`config.mk`:
```
export PLATFORM = asap7
export DESIGN_NAME = uart_tx
export DESIGN_NICKNAME = d
export VERILOG_FILES = /design/src/rtl/uart_tx.sv
export SDC_FILE = /design/constraint.sdc
export NUM_CORES = 1
export LEC_CHECK = 0
export BUFFER_PORTS_ARGS = -buffer_cell BUFx4_ASAP7_75t_R
export CAP_MARGIN = 20
export CORE_AREA = 1 1 9.9 16.6
export CORNER = BC
export CTS_CLUSTER_SIZE = 16
export DETAILED_ROUTE_END_ITERATION = 10
export DIE_AREA = 0 0 10.9 17.6
export HOLD_SLACK_MARGIN = 3.0
export PLACE_DENSITY = 0.38
export SYNTH_ARGS = -nofsm -noshare
export SYNTH_HDL_FRONTEND = slang
export SYNTH_SLANG_ARGS = --single-unit
```
`constraint.sdc`:
```
# times in ps, capacitances in fF
create_clock -name i_Clk -period 260 [get_ports i_Clk]
set_input_delay 52 -clock i_Clk [delete_from_list [all_inputs] [get_ports i_Clk]]
set_output_delay 52 -clock i_Clk [all_outputs]
set_load 2 [all_outputs]
```
`src/rtl/uart_tx.sv`:
```
// UART transmitter: start bit, LSB-first data, optional parity, 1-2 stop bits.
// Optional line-break generation is compiled in with `define UART_TX_BREAK_EN.
module uart_tx #(
  parameter int CLOCK_FREQ_HZ = 25_000_000,
  parameter int BAUD_RATE     = 9_600,
  parameter int DATA_BITS     = 8,
  parameter int PARITY_BIT    = 0,
  parameter int ODD_PARITY    = 1,
  parameter int STOP_BITS     = 1
) (
  input  logic                 i_Clk,
  input  logic                 i_Reset,
  input  logic [DATA_BITS-1:0] i_data,
  input  logic                 i_valid,
`ifdef UART_TX_BREAK_EN
  input  logic                 i_break,
`endif
  output logic                 o_ready,
  output logic                 o_tx,
  output logic                 o_busy,
  output logic                 o_done
);

  localparam int BIT_CYCLES = CLOCK_FREQ_HZ / BAUD_RATE;
  localparam int CYC_W      = (BIT_CYCLES > 1) ? $clog2(BIT_CYCLES) : 1;
  localparam int BIT_W      = $clog2(DATA_BITS);

  localparam logic [CYC_W-1:0] CYC_LOAD  = CYC_W'(BIT_CYCLES - 1);
  localparam logic [CYC_W-1:0] CYC_ONE   = CYC_W'(1);
  localparam logic [CYC_W-1:0] CYC_ZERO  = CYC_W'(0);
  localparam logic [BIT_W-1:0] BIT_ONE   = BIT_W'(1);
  localparam logic [BIT_W-1:0] BIT_ZERO  = BIT_W'(0);
  localparam logic [BIT_W-1:0] DATA_LAST = BIT_W'(DATA_BITS - 1);
  localparam logic [BIT_W-1:0] STOP_LAST = BIT_W'(STOP_BITS - 1);

`ifdef UART_TX_BREAK_EN
  typedef enum logic [2:0] {
    S_IDLE   = 3'd0,
    S_START  = 3'd1,
    S_DATA   = 3'd2,
    S_PARITY = 3'd3,
    S_STOP   = 3'd4,
    S_BREAK  = 3'd5,
    S_MARK   = 3'd6
  } state_t;
`else
  typedef enum logic [2:0] {
    S_IDLE   = 3'd0,
    S_START  = 3'd1,
    S_DATA   = 3'd2,
    S_PARITY = 3'd3,
    S_STOP   = 3'd4
  } state_t;
`endif

  function automatic logic parity_of(input logic [DATA_BITS-1:0] d);
    return (^d) ^ (ODD_PARITY != 0);
  endfunction

  state_t               r_state, w_state_nxt;
  logic [DATA_BITS:0]   r_shift, w_shift_nxt;
  logic [BIT_W-1:0]     r_bit,   w_bit_nxt;
  logic [CYC_W-1:0]     r_cyc,   w_cyc_nxt;
  logic                 r_tx,    w_tx_nxt;
  logic                 r_ready, w_ready_nxt;
  logic                 r_busy,  w_busy_nxt;
  logic                 r_done,  w_done_nxt;

  logic w_bit_end;
  logic w_last_stop;
  logic w_accept;

  assign w_bit_end   = (r_cyc == CYC_ZERO);
  assign w_last_stop = (r_state == S_STOP) && w_bit_end && (r_bit == STOP_LAST);

  // The shift register carries the parity bit above the data so it falls out after the last data bit.
`ifdef UART_TX_BREAK_EN
  assign w_accept = i_valid && !i_break && (r_ready || w_last_stop);
`else
  assign w_accept = i_valid && (r_ready || w_last_stop);
`endif

  // Next-state and next-output logic.
  always_comb begin
    w_state_nxt = r_state;
    w_shift_nxt = r_shift;
    w_bit_nxt   = r_bit;
    w_cyc_nxt   = r_cyc;
    w_tx_nxt    = r_tx;
    w_ready_nxt = r_ready;
    w_busy_nxt  = r_busy;
    w_done_nxt  = 1'b0;
    case (r_state)
      S_IDLE: begin
`ifdef UART_TX_BREAK_EN
        if (i_break) begin
          w_state_nxt = S_BREAK;
          w_tx_nxt    = 1'b0;
          w_ready_nxt = 1'b0;
          w_busy_nxt  = 1'b1;
        end else
`endif
        if (w_accept) begin
          w_state_nxt = S_START;
          w_shift_nxt = {parity_of(i_data), i_data};
          w_bit_nxt   = BIT_ZERO;
          w_cyc_nxt   = CYC_LOAD;
          w_tx_nxt    = 1'b0;
          w_busy_nxt  = 1'b1;
          w_ready_nxt = 1'b0;
        end else begin
          w_tx_nxt    = 1'b1;
          w_ready_nxt = 1'b1;
          w_busy_nxt  = 1'b0;
        end
      end
      S_START: begin
        if (w_bit_end) begin
          w_state_nxt = S_DATA;
          w_cyc_nxt   = CYC_LOAD;
          w_tx_nxt    = r_shift[0];
        end else begin
          w_cyc_nxt   = r_cyc - CYC_ONE;
        end
      end
      S_DATA: begin
        if (w_bit_end) begin
          w_cyc_nxt   = CYC_LOAD;
          w_shift_nxt = {1'b1, r_shift[DATA_BITS:1]};
          if (r_bit == DATA_LAST) begin
            w_bit_nxt = BIT_ZERO;
            if (PARITY_BIT != 0) begin
              w_state_nxt = S_PARITY;
              w_tx_nxt    = r_shift[1];
            end else begin
              w_state_nxt = S_STOP;
              w_tx_nxt    = 1'b1;
            end
          end else begin
            w_bit_nxt = r_bit + BIT_ONE;
            w_tx_nxt  = r_shift[1];
          end
        end else begin
          w_cyc_nxt = r_cyc - CYC_ONE;
        end
      end
      S_PARITY: begin
        if (w_bit_end) begin
          w_state_nxt = S_STOP;
          w_cyc_nxt   = CYC_LOAD;
          w_bit_nxt   = BIT_ZERO;
          w_tx_nxt    = 1'b1;
        end else begin
          w_cyc_nxt   = r_cyc - CYC_ONE;
        end
      end
      S_STOP: begin
        if (w_bit_end) begin
          if (r_bit == STOP_LAST) begin
            w_done_nxt = 1'b1;
            // A word waiting at the end of the frame starts the next one with no idle gap.
            if (w_accept) begin
              w_state_nxt = S_START;
              w_shift_nxt = {parity_of(i_data), i_data};
              w_bit_nxt   = BIT_ZERO;
              w_cyc_nxt   = CYC_LOAD;
              w_tx_nxt    = 1'b0;
              w_busy_nxt  = 1'b1;
              w_ready_nxt = 1'b0;
            end else begin
              w_state_nxt = S_IDLE;
              w_tx_nxt    = 1'b1;
              w_ready_nxt = 1'b1;
              w_busy_nxt  = 1'b0;
            end
          end else begin
            w_bit_nxt = r_bit + BIT_ONE;
            w_cyc_nxt = CYC_LOAD;
          end
        end else begin
          w_cyc_nxt = r_cyc - CYC_ONE;
        end
      end
`ifdef UART_TX_BREAK_EN
      S_BREAK: begin
        if (!i_break) begin
          w_state_nxt = S_MARK;
          w_tx_nxt    = 1'b1;
          w_cyc_nxt   = CYC_LOAD;
        end else begin
          w_tx_nxt    = 1'b0;
        end
      end
      S_MARK: begin
        if (w_bit_end) begin
          w_state_nxt = S_IDLE;
          w_ready_nxt = 1'b1;
          w_busy_nxt  = 1'b0;
        end else begin
          w_cyc_nxt   = r_cyc - CYC_ONE;
        end
      end
`endif
      default: begin
        w_state_nxt = S_IDLE;
        w_tx_nxt    = 1'b1;
        w_ready_nxt = 1'b0;
        w_busy_nxt  = 1'b0;
      end
    endcase
  end

  // State and output registers.
  always_ff @(posedge i_Clk) begin
    if (i_Reset) begin
      r_state <= S_IDLE;
      r_shift <= {(DATA_BITS+1){1'b0}};
      r_bit   <= BIT_ZERO;
      r_cyc   <= CYC_ZERO;
      r_tx    <= 1'b1;
      r_ready <= 1'b0;
      r_busy  <= 1'b0;
      r_done  <= 1'b0;
    end else begin
      r_state <= w_state_nxt;
      r_shift <= w_shift_nxt;
      r_bit   <= w_bit_nxt;
      r_cyc   <= w_cyc_nxt;
      r_tx    <= w_tx_nxt;
      r_ready <= w_ready_nxt;
      r_busy  <= w_busy_nxt;
      r_done  <= w_done_nxt;
    end
  end

  assign o_tx    = r_tx;
  assign o_ready = r_ready;
  assign o_busy  = r_busy;
  assign o_done  = r_done;

endmodule
```
==> run_results.csv, run 1 <==
group,metric,value,unit
critical_path,crit_start,"r_cyc[0]",
synthesis,synth.cell_area,33.3,um^2
finish,regArea,9.04,um^2
clock_network,post_cts_resized,0,
finish,syn2layout_area_growth,16.1,%
power_and_ir_drop,ir_worst_vdd,3.99,mV
finish,fillers,665,
detailed_routing,routedWlPerCell,2.09,um
critical_path,crit_type,"register to register",
timing,period_needed,226,ps
timing,setup_violations,0,
timing,finalSetupTns,0,ps
synthesis,synthCells,257,
power_and_ir_drop,power.leakage,24.6,nW
critical_path,crit_required,290,ps
synthesis,synth_area_per_cell,0.130,um^2
timing,hold_viol,0,
synthesis,synth_cell_types,43,
clock_network,clk_pin_slew,18,ps
clock_network,tritoncts,"done",
floorplanning,design.core.area,136,um^2
global_routing,grt_max_degree,24,
synthesis,synthFlopType,"DFFHQNx1",
outcome,status,"complete, no violations",
finish,layout_common_cells,"DFFHQNx1, INVx1, NAND2x1, BUFx4, OA211x2",
floorplanning,die_x,10.9,um
placed_design,gp_congestion,0.523,
floorplanning,ioPinCount,15,
critical_path,start_kind,"register",
synthesis,ys_seq_area_share,27.1,%
synthesis,syn_nets,268,
timing,hold_slack,40.1,ps
detailed_routing,vias,2380,
detailed_routing,drt-pass1-iter-count,2,
clock_network,clk_path_buf_depth,2,
synthesis,async_flop_share,0,%
clock_network,cts_sinks,31,
finish,n_antenna_cell,0,
critical_path,crit_arrival,256,ps
floorplanning,die_h,17.6,um
clock_network,cts_buffers,5,
clock_network,postCtsSetupBuffers,0,
detailed_routing,routed_wl,798,um
detailed_routing,viasPerCell,6.23,
finish,fin_cells,382,
finish,drive_above_1_share,38.4,%
power_and_ir_drop,powerDensity,19400,mW/mm^2
run,drv_cap,0,
timing,slew_violations,0,
finish,multi_input_area,21.6,um^2
hold_path,hp-start,"r_shift[0]",
detailed_routing,drt_iter0_markers,17,
clock_network,clkLatencyLatePin,42,ps
finish,final_common_cell,"DFFHQNx1",
critical_path,r2r-start,"r_cyc[0]",
floorplanning,die_area,192,um^2
synthesis,ys_warn_count,1,
clock_network,cts_root_buf,"BUFx4",
placed_design,placed_cells,374,
timing,max_freq,4.43,GHz
floorplanning,initial_core_util,24.5,%
timing,timing.final.crit_share,86.8,%
clock_network,hold_buffers,0,
synthesis,ys_seq_elements,31,
detailed_routing,drcViolationCount,0,
critical_path,crit_path_max_fanout,13,
finish,fin_nets,278,
timing,worstMarginPinSlew,75.2,ps
global_routing,grt_pass1_vias,2289,
placed_design,dp.final_hpwl,599,um
critical_path,critPathCaptureType,"register",
clock_network,htreeDepth,2,
detailed_routing,ant_nets,0,
global_routing,overflow,0,
global_routing,grt.total_usage,5.23,%
timing,skew,2.26,ps
timing,relSlewSlack,76.5,%
floorplanning,rows,57,
placed_design,io_buffer_count,14,
timing,grt_setup_unrepaired,"false",
global_routing,grt_pass1_wl,1230,um
hold_path,worst_hold_path_type,"register to register",
worst paths after layout:
kind	endpoint	slack, ps	cells past startpoint
setup / recovery	r_shift[3]	34	5
hold / removal	r_shift[0]	40	1
setup reg to reg	r_shift[3]	34	5
hold reg to reg	r_shift[0]	40	1
sequential cells by signal, summed over array words and instances, names as in the netlist:
name	count
o_busy	1
o_tx	1
r_state	3
r_bit	3
o_done	1
r_cyc	12
r_shift	9
o_ready	1
layer usage:
metal	routed length, um	up-vias	part of all wire [%]	track usage [%]
M2	276	1351	35	9.03
M1	-	952	-	-
M6	0	0	0	0
M7	0	-	0	0
M3	480	67	60	13.2
M4	26	10	3.3	1.14
M5	14	0	1.8	1.49
critical path, stage by stage, from the launching register on:
cell      delay, ps
DFFHQNx1         49
AND4x2           45
AND3x4           35
AO21x1           38
NAND2x2          27
AOI211x1         13
final cells by class:
class / instances / area share [%]
multi-input combinational: 187 / 55.8
sequential: 31 / 23.4
tap: 114 / 8.59
timing repair buffer: 22 / 5.65
clock buffer: 8 / 4.18
inverter: 20 / 2.41
kinds of logic (layout without fill, tap and decap cells):
logic type | Yosys count | count (layout) | synth area share [%]
xor gates and xnor gates | 12 | 12 | 5.77
DFF | 31 | 31 | 27.1
buffers and inverters | 39 | 50 | 8.14
and+or+nand+nor | 99 | 99 | 30.1
AOI/OAI and AO/OA | 76 | 76 | 28.8
synth_stat cells, types with 2 or more instances:
cell type / count / area share (%)
AOI22x1: 3 / 1.3
BUFx4f: 2 / 0.70
NAND2x1: 19 / 5.0
AND4x1: 13 / 4.0
XNOR2x2: 10 / 4.8
NOR2x1: 6 / 1.6
OA211x2: 15 / 5.2
NAND2x2: 3 / 1.3
NAND3x1: 3 / 1.4
BUFx2: 8 / 1.7
AND2x2: 13 / 3.4
OR3x1: 13 / 3.4
BUFx6f: 3 / 1.3
AOI21x1: 8 / 2.8
OR2x2: 3 / 0.79
DFFHQNx1: 31 / 27
INVx1: 19 / 2.5
AO21x1: 13 / 3.4
OA21x2: 11 / 3.4
OA22x2: 2 / 0.87
AO221x1: 3 / 1.3
XOR2x2: 2 / 0.96
AOI211x1: 13 / 6.8
AND4x2: 5 / 1.7
BUFx3: 6 / 1.6
AND3x1: 12 / 3.1
OAI22x1: 2 / 0.87
power by group:
| group | internal [mW] | switching [mW] | leakage (nW) |
|---|---|---|---|
| registers | 0.212 | 0.0204 | 5.04 |
| logic | 0.128 | 0.141 | 18.1 |
| clock network | 0.174 | 0.0754 | 1.52 |
through the flow:
step | util, % | instance area, um^2 | total power, mW | setup WS, ps
floorplan | - | 33.3 | 0.487 | 56.7
global placement | 27.2 | 37.1 | 0.508 | 40.8
detailed placement | 27.2 | 37.1 | 0.508 | 39.1
CTS | 28.4 | 38.7 | 0.756 | 34.7
global route | 28.4 | 38.7 | 0.773 | 25.3
finish | 28.4 | 38.7 | 0.750 | 34.4
Note: power is estimated with default switching activity, not from simulation.
==> run 2: changes to the inputs <==
--- a/config.mk
+++ b/config.mk
@@ -9,11 +9,12 @@
 export CAP_MARGIN = 20
 export CORE_AREA = 1 1 9.9 16.6
 export CORNER = BC
+export CTS_CLUSTER_DIAMETER = 5
 export CTS_CLUSTER_SIZE = 16
 export DETAILED_ROUTE_END_ITERATION = 10
 export DIE_AREA = 0 0 10.9 17.6
 export HOLD_SLACK_MARGIN = 3.0
-export PLACE_DENSITY = 0.38
+export PLACE_DENSITY = 0.42
 export SYNTH_ARGS = -nofsm -noshare
 export SYNTH_HDL_FRONTEND = slang
 export SYNTH_SLANG_ARGS = --single-unit
==> run_results.csv, run 2 (synthesis results as in run 1) <==
group,metric,value,unit
outcome,status,"complete, no violations",
finish,fillers,636,
critical_path,start_kind,"register",
hold_path,worst_hold_path_type,"input port to register",
power_and_ir_drop,p_comb_share,40.9,%
detailed_routing,vias,2401,
global_routing,grt_pass1_wl,1220,um
finish,layout_common_cells,"DFFHQNx1, INVx1, NAND2x1, BUFx4, OA211x2",
finish,largestRegisters,"r_cyc (12), r_shift (9)",
timing,max_freq,4.35,GHz
timing,slew_violations,0,
detailed_routing,ant_nets,0,
finish,fin_nets,275,
clock_network,cts_buffers,5,
detailed_routing,drt-m2-wl,254,um
global_routing,grt_pass1_vias,2339,
power_and_ir_drop,ir_worst_vdd,2.38,mV
detailed_routing,routedWlPerCell,2.07,um
clock_network,postCtsSetupBuffers,0,
critical_path,cp_cell_sequence,"AND4x2 > AND3x4 > AO21x1 > NAND2x2 > AOI211x1",
timing,hold_viol,0,
floorplanning,die_h,17.6,um
detailed_routing,viasPerCell,6.35,
global_routing,grt.total_usage,5.14,%
floorplanning,ioPinCount,15,
placed_design,placed_area,36.8,um^2
timing,relSlewSlack,76.9,%
detailed_routing,wl_m3,483,um
power_and_ir_drop,fin_total_pwr,0.647,mW
power_and_ir_drop,internal_power,0.419,mW
detailed_routing,routed_wl,784,um
floorplanning,design.core.area,136,um^2
finish,n_antenna_cell,0,
timing,timing.final.crit_share,88.5,%
floorplanning,die_x,10.9,um
floorplanning,die_area,192,um^2
critical_path,crit_required,289,ps
critical_path,crit_arrival,259,ps
finish,largest_reg_flops,12,
critical_path,cpPeakStageDelay,50,ps
finish,multi_input_area,21.6,um^2
clock_network,hold_buffers,0,
critical_path,critPathCaptureType,"register",
run,drv_cap,0,
finish,final_util,27.6,%
detailed_routing,drt_iter0_markers,78,
clock_network,clkLatencyLatePin,42,ps
detailed_routing,drt-pass1-iter-count,2,
power_and_ir_drop,pwr-share-seq,36.2,%
clock_network,clk_pin_slew,16,ps
clock_network,htreeDepth,2,
critical_path,crit_path_max_fanout,13,
finish,regArea,9.04,um^2
timing,setup_violations,0,
finish,largest_register,"r_cyc",
floorplanning,initial_core_util,24.5,%
finish,syn2layout_area_growth,13.0,%
clock_network,clk_path_buf_depth,2,
finish,final_area,37.7,um^2
global_routing,grt_max_degree,25,
placed_design,dp.final_hpwl,598,um
global_routing,overflow,0,
timing,finalSetupTns,0,ps
power_and_ir_drop,power_switching_share,35.3,%
critical_path,crit_type,"register to register",
clock_network,cts_root_buf,"BUFx4",
finish,final_common_cell,"DFFHQNx1",
timing,skew,2.30,ps
power_and_ir_drop,powerDensity,17200,mW/mm^2
clock_network,tritoncts,"done",
timing,period_needed,230,ps
clock_network,cts_sinks,31,
power_and_ir_drop,clkPwrFrac,22.9,%
critical_path,critPathSlowestCell,"DFFHQNx1",
timing,worstMarginPinSlew,73.9,ps
power_and_ir_drop,power.switching,0.228,mW
timing,hold_slack,38.2,ps
floorplanning,rows,57,
placed_design,io_buffer_count,14,
placed_design,gp_congestion,0.564,
clock_network,post_cts_resized,0,
finish,drive_above_1_share,37.5,%
timing,grt_setup_unrepaired,"false",
detailed_routing,dr_wl_m4,29,um
detailed_routing,drcViolationCount,0,
power_and_ir_drop,power.leakage,23.5,nW
-- run 2: cell count changes in the layout (fill, tap and decap cells not counted), sizes merged --
cell | previous run | this run
BUF | 30 | 26
-- run 2: layout make-up --
cell class                 count  share of cell area [%]
multi-input combinational    187                    57.3
tap                          114                    8.83
sequential                    31                    24.0
inverter                      20                    2.48
timing repair buffer          19                    5.11
clock buffer                   7                    2.28
-- run 2: final timing paths --
| kind | cells past startpoint | to | startpoint | slack, ps |
|---|---|---|---|---|
| hold / removal | 2 | r_cyc[7] | i_Reset | 38 |
| setup / recovery | 5 | r_shift[1] | r_cyc[1] | 30 |
| hold reg to reg | 1 | r_shift[6] | r_shift[6] | 40 |
| setup reg to reg | 5 | r_shift[1] | r_cyc[1] | 30 |
-- run 2: power groups by stage --
stage               combinational (mW)  sequential [mW]  clock, mW
floorplan                        0.251            0.236          0
global placement                 0.265            0.241          0
detailed placement               0.265            0.241          0
CTS                              0.265            0.235      0.151
global route                     0.275            0.236      0.155
finish                           0.265            0.234      0.148
-- run 2: worst max-delay path: cells and delay by family (launching register included) --
kind               cells  cell delay (ps)
AOI/OAI and AO/OA      2               51
and+or+nand+nor        3              107
DFF                    1               50
-- run 2: metal layers --
metal | global-route usage [%] | vias up | part of all wire, %
M7 | 0 | - | 0
M4 | 1.16 | 14 | 3.7
M6 | 0 | 0 | 0
M1 | - | 945 | -
M2 | 8.28 | 1355 | 32
M5 | 1.38 | 0 | 2.2
M3 | 13.5 | 87 | 62
-- run 2: per-stage QoR --
step,std cells,setup slack (ps)
2_1_floorplan,257,56.7
3_3_place_gp,371,36.0
3_5_place_dp,371,36.1
4_1_cts,378,32.1
5_1_grt,378,23.0
6_report,378,30.0
==> run 3: changes to the inputs <==
==> config.mk (replaced) <==
export PLATFORM = asap7
export DESIGN_NAME = uart_tx
export DESIGN_NICKNAME = d
export VERILOG_FILES = /design/src/rtl/uart_tx.sv
export SDC_FILE = /design/constraint.sdc
export NUM_CORES = 1
export LEC_CHECK = 0
export CAP_MARGIN = 20
export CORE_AREA = 1 1 9.9 16.6
export CORNER = BC
export CTS_CLUSTER_DIAMETER = 5
export CTS_CLUSTER_SIZE = 16
export DETAILED_ROUTE_END_ITERATION = 10
export DIE_AREA = 0 0 10.9 17.6
export DONT_BUFFER_PORTS = 1
export HOLD_SLACK_MARGIN = 3.0
export PLACE_DENSITY = 0.41
export SKIP_LAST_GASP = 1
export SYNTH_ARGS = -nofsm -noshare
export SYNTH_HDL_FRONTEND = slang
export SYNTH_SLANG_ARGS = --single-unit
==> run_results.csv, run 3 (synthesis results as in run 1) <==
group,metric,value,unit
detailed_routing,drcViolationCount,0,
finish,multi_input_area,21.6,um^2
clock_network,hold_buffers,0,
floorplanning,ioPinCount,15,
critical_path,path_delay_family,"simple AND/OR/NAND/NOR gates",
finish,largest_reg_flops,12,
detailed_routing,viasPerCell,6.29,
clock_network,clk_path_buf_depth,2,
clock_network,cts_sinks,31,
critical_path,critPathCaptureType,"register",
floorplanning,design.core.area,136,um^2
floorplanning,die_area,192,um^2
timing,finalSetupTns,0,ps
detailed_routing,ant_nets,0,
clock_network,cts_root_buf,"BUFx4",
critical_path,critPathSlowestCell,"DFFHQNx1",
finish,drive_above_1_share,34.3,%
timing,timing.final.crit_share,86.7,%
power_and_ir_drop,ir_worst_vdd,2.39,mV
hold_path,worst_hold_path_type,"input port to register",
critical_path,cp_cell_sequence,"AND4x2 > AND3x4 > AO21x1 > NAND2x2 > AOI211x1",
critical_path,crit_path_max_fanout,13,
global_routing,grt_pass1_vias,2260,
clock_network,clkLatencyLatePin,41,ps
critical_path,crit_required,290,ps
finish,syn2layout_area_growth,8.57,%
floorplanning,die_x,10.9,um
timing,worstMarginPinSlew,64.2,ps
run,drv_cap,0,
floorplanning,die_h,17.6,um
global_routing,overflow,0,
timing,slew_violations,0,
placed_design,placed_cells,357,
clock_network,cts_buffers,5,
finish,final_common_cell,"DFFHQNx1",
outcome,status,"complete, no violations",
timing,relSlewSlack,79.9,%
finish,final_area,36.2,um^2
finish,largest_register,"r_cyc",
critical_path,crit_arrival,255,ps
timing,max_freq,4.44,GHz
placed_design,dp.final_hpwl,598,um
timing,skew,2.22,ps
timing,period_needed,225,ps
global_routing,grt_pass1_wl,1210,um
placed_design,gp_congestion,0.505,
detailed_routing,vias,2295,
clock_network,clk_pin_slew,16,ps
global_routing,grt.total_usage,5.12,%
power_and_ir_drop,power.leakage,22.3,nW
finish,fillers,639,
clock_network,tritoncts,"done",
finish,regArea,9.04,um^2
clock_network,postCtsSetupBuffers,0,
clock_network,post_cts_resized,0,
placed_design,io_buffer_count,0,
detailed_routing,drt_iter0_markers,64,
placed_design,placed_area,35.4,um^2
detailed_routing,routedWlPerCell,2.15,um
timing,setup_violations,0,
finish,n_antenna_cell,0,
finish,fin_nets,261,
critical_path,start_kind,"register",
detailed_routing,drt-pass1-iter-count,4,
finish,largestRegisters,"r_cyc (12), r_shift (9)",
floorplanning,rows,57,
finish,layout_common_cells,"DFFHQNx1, INVx1, NAND2x1",
critical_path,crit_type,"register to register",
floorplanning,initial_core_util,24.5,%
timing,grt_setup_unrepaired,"false",
critical_path,cpPeakStageDelay,49,ps
global_routing,grt_max_degree,25,
timing,hold_slack,5.04,ps
critical_path,crit_buf_inv,0,
finish,fin_cells,365,
clock_network,htreeDepth,2,
timing,hold_viol,0,
power_and_ir_drop,powerDensity,17100,mW/mm^2
detailed_routing,routed_wl,785,um
-- run 3: changes by cell type in the layout (fill, tap and decap cells not counted), sizes merged --
cell,previous run,this run
BUF,26,13
-- run 3: final timing paths --
| kind | slack, ps | endpoint | cells past startpoint | startpoint |
|---|---|---|---|---|
| setup / recovery | 35 | r_shift[1] | 5 | r_cyc[1] |
| hold / removal | 5 | r_cyc[7] | 1 | i_Reset |
| setup reg to reg | 35 | r_shift[1] | 5 | r_cyc[1] |
| hold reg to reg | 40 | r_shift[8] | 1 | r_shift[8] |
-- run 3: power breakdown --
group          leakage [nW]  total [mW]  internal, mW  switching (mW)
Combinational          16.6       0.249         0.118           0.132
Sequential             5.04       0.234         0.212          0.0220
Clock                 0.598       0.135        0.0693          0.0658
-- run 3: area by class of cell --
class	instances	area share (%)
Clock buffer	8	2.26
Inverter	20	2.58
Multi-Input combinational cell	187	59.6
Sequential cell	31	25.0
Tap cell	114	9.19
Timing Repair Buffer	5	1.37
-- run 3: through the flow --
step | util, % | worst slack (ps) | power [mW]
3_3_place_gp | 26.0 | 41.3 | 0.491
4_1_cts | 26.6 | 36.6 | 0.625
6_report | 26.6 | 34.6 | 0.619
5_1_grt | 26.6 | 25.7 | 0.640
3_5_place_dp | 26.0 | 39.6 | 0.490
2_1_floorplan | - | 56.7 | 0.487
-- run 3: metal layers --
layer / vias up / wire, um / global-route usage, %
M3: 63 / 479 / 13.1
M7: - / 0 / 0
M1: 918 / - / -
M5: 0 / 21 / 1.64
M2: 1301 / 248 / 8.18
M4: 13 / 35 / 1.40
M6: 0 / 0 / 0
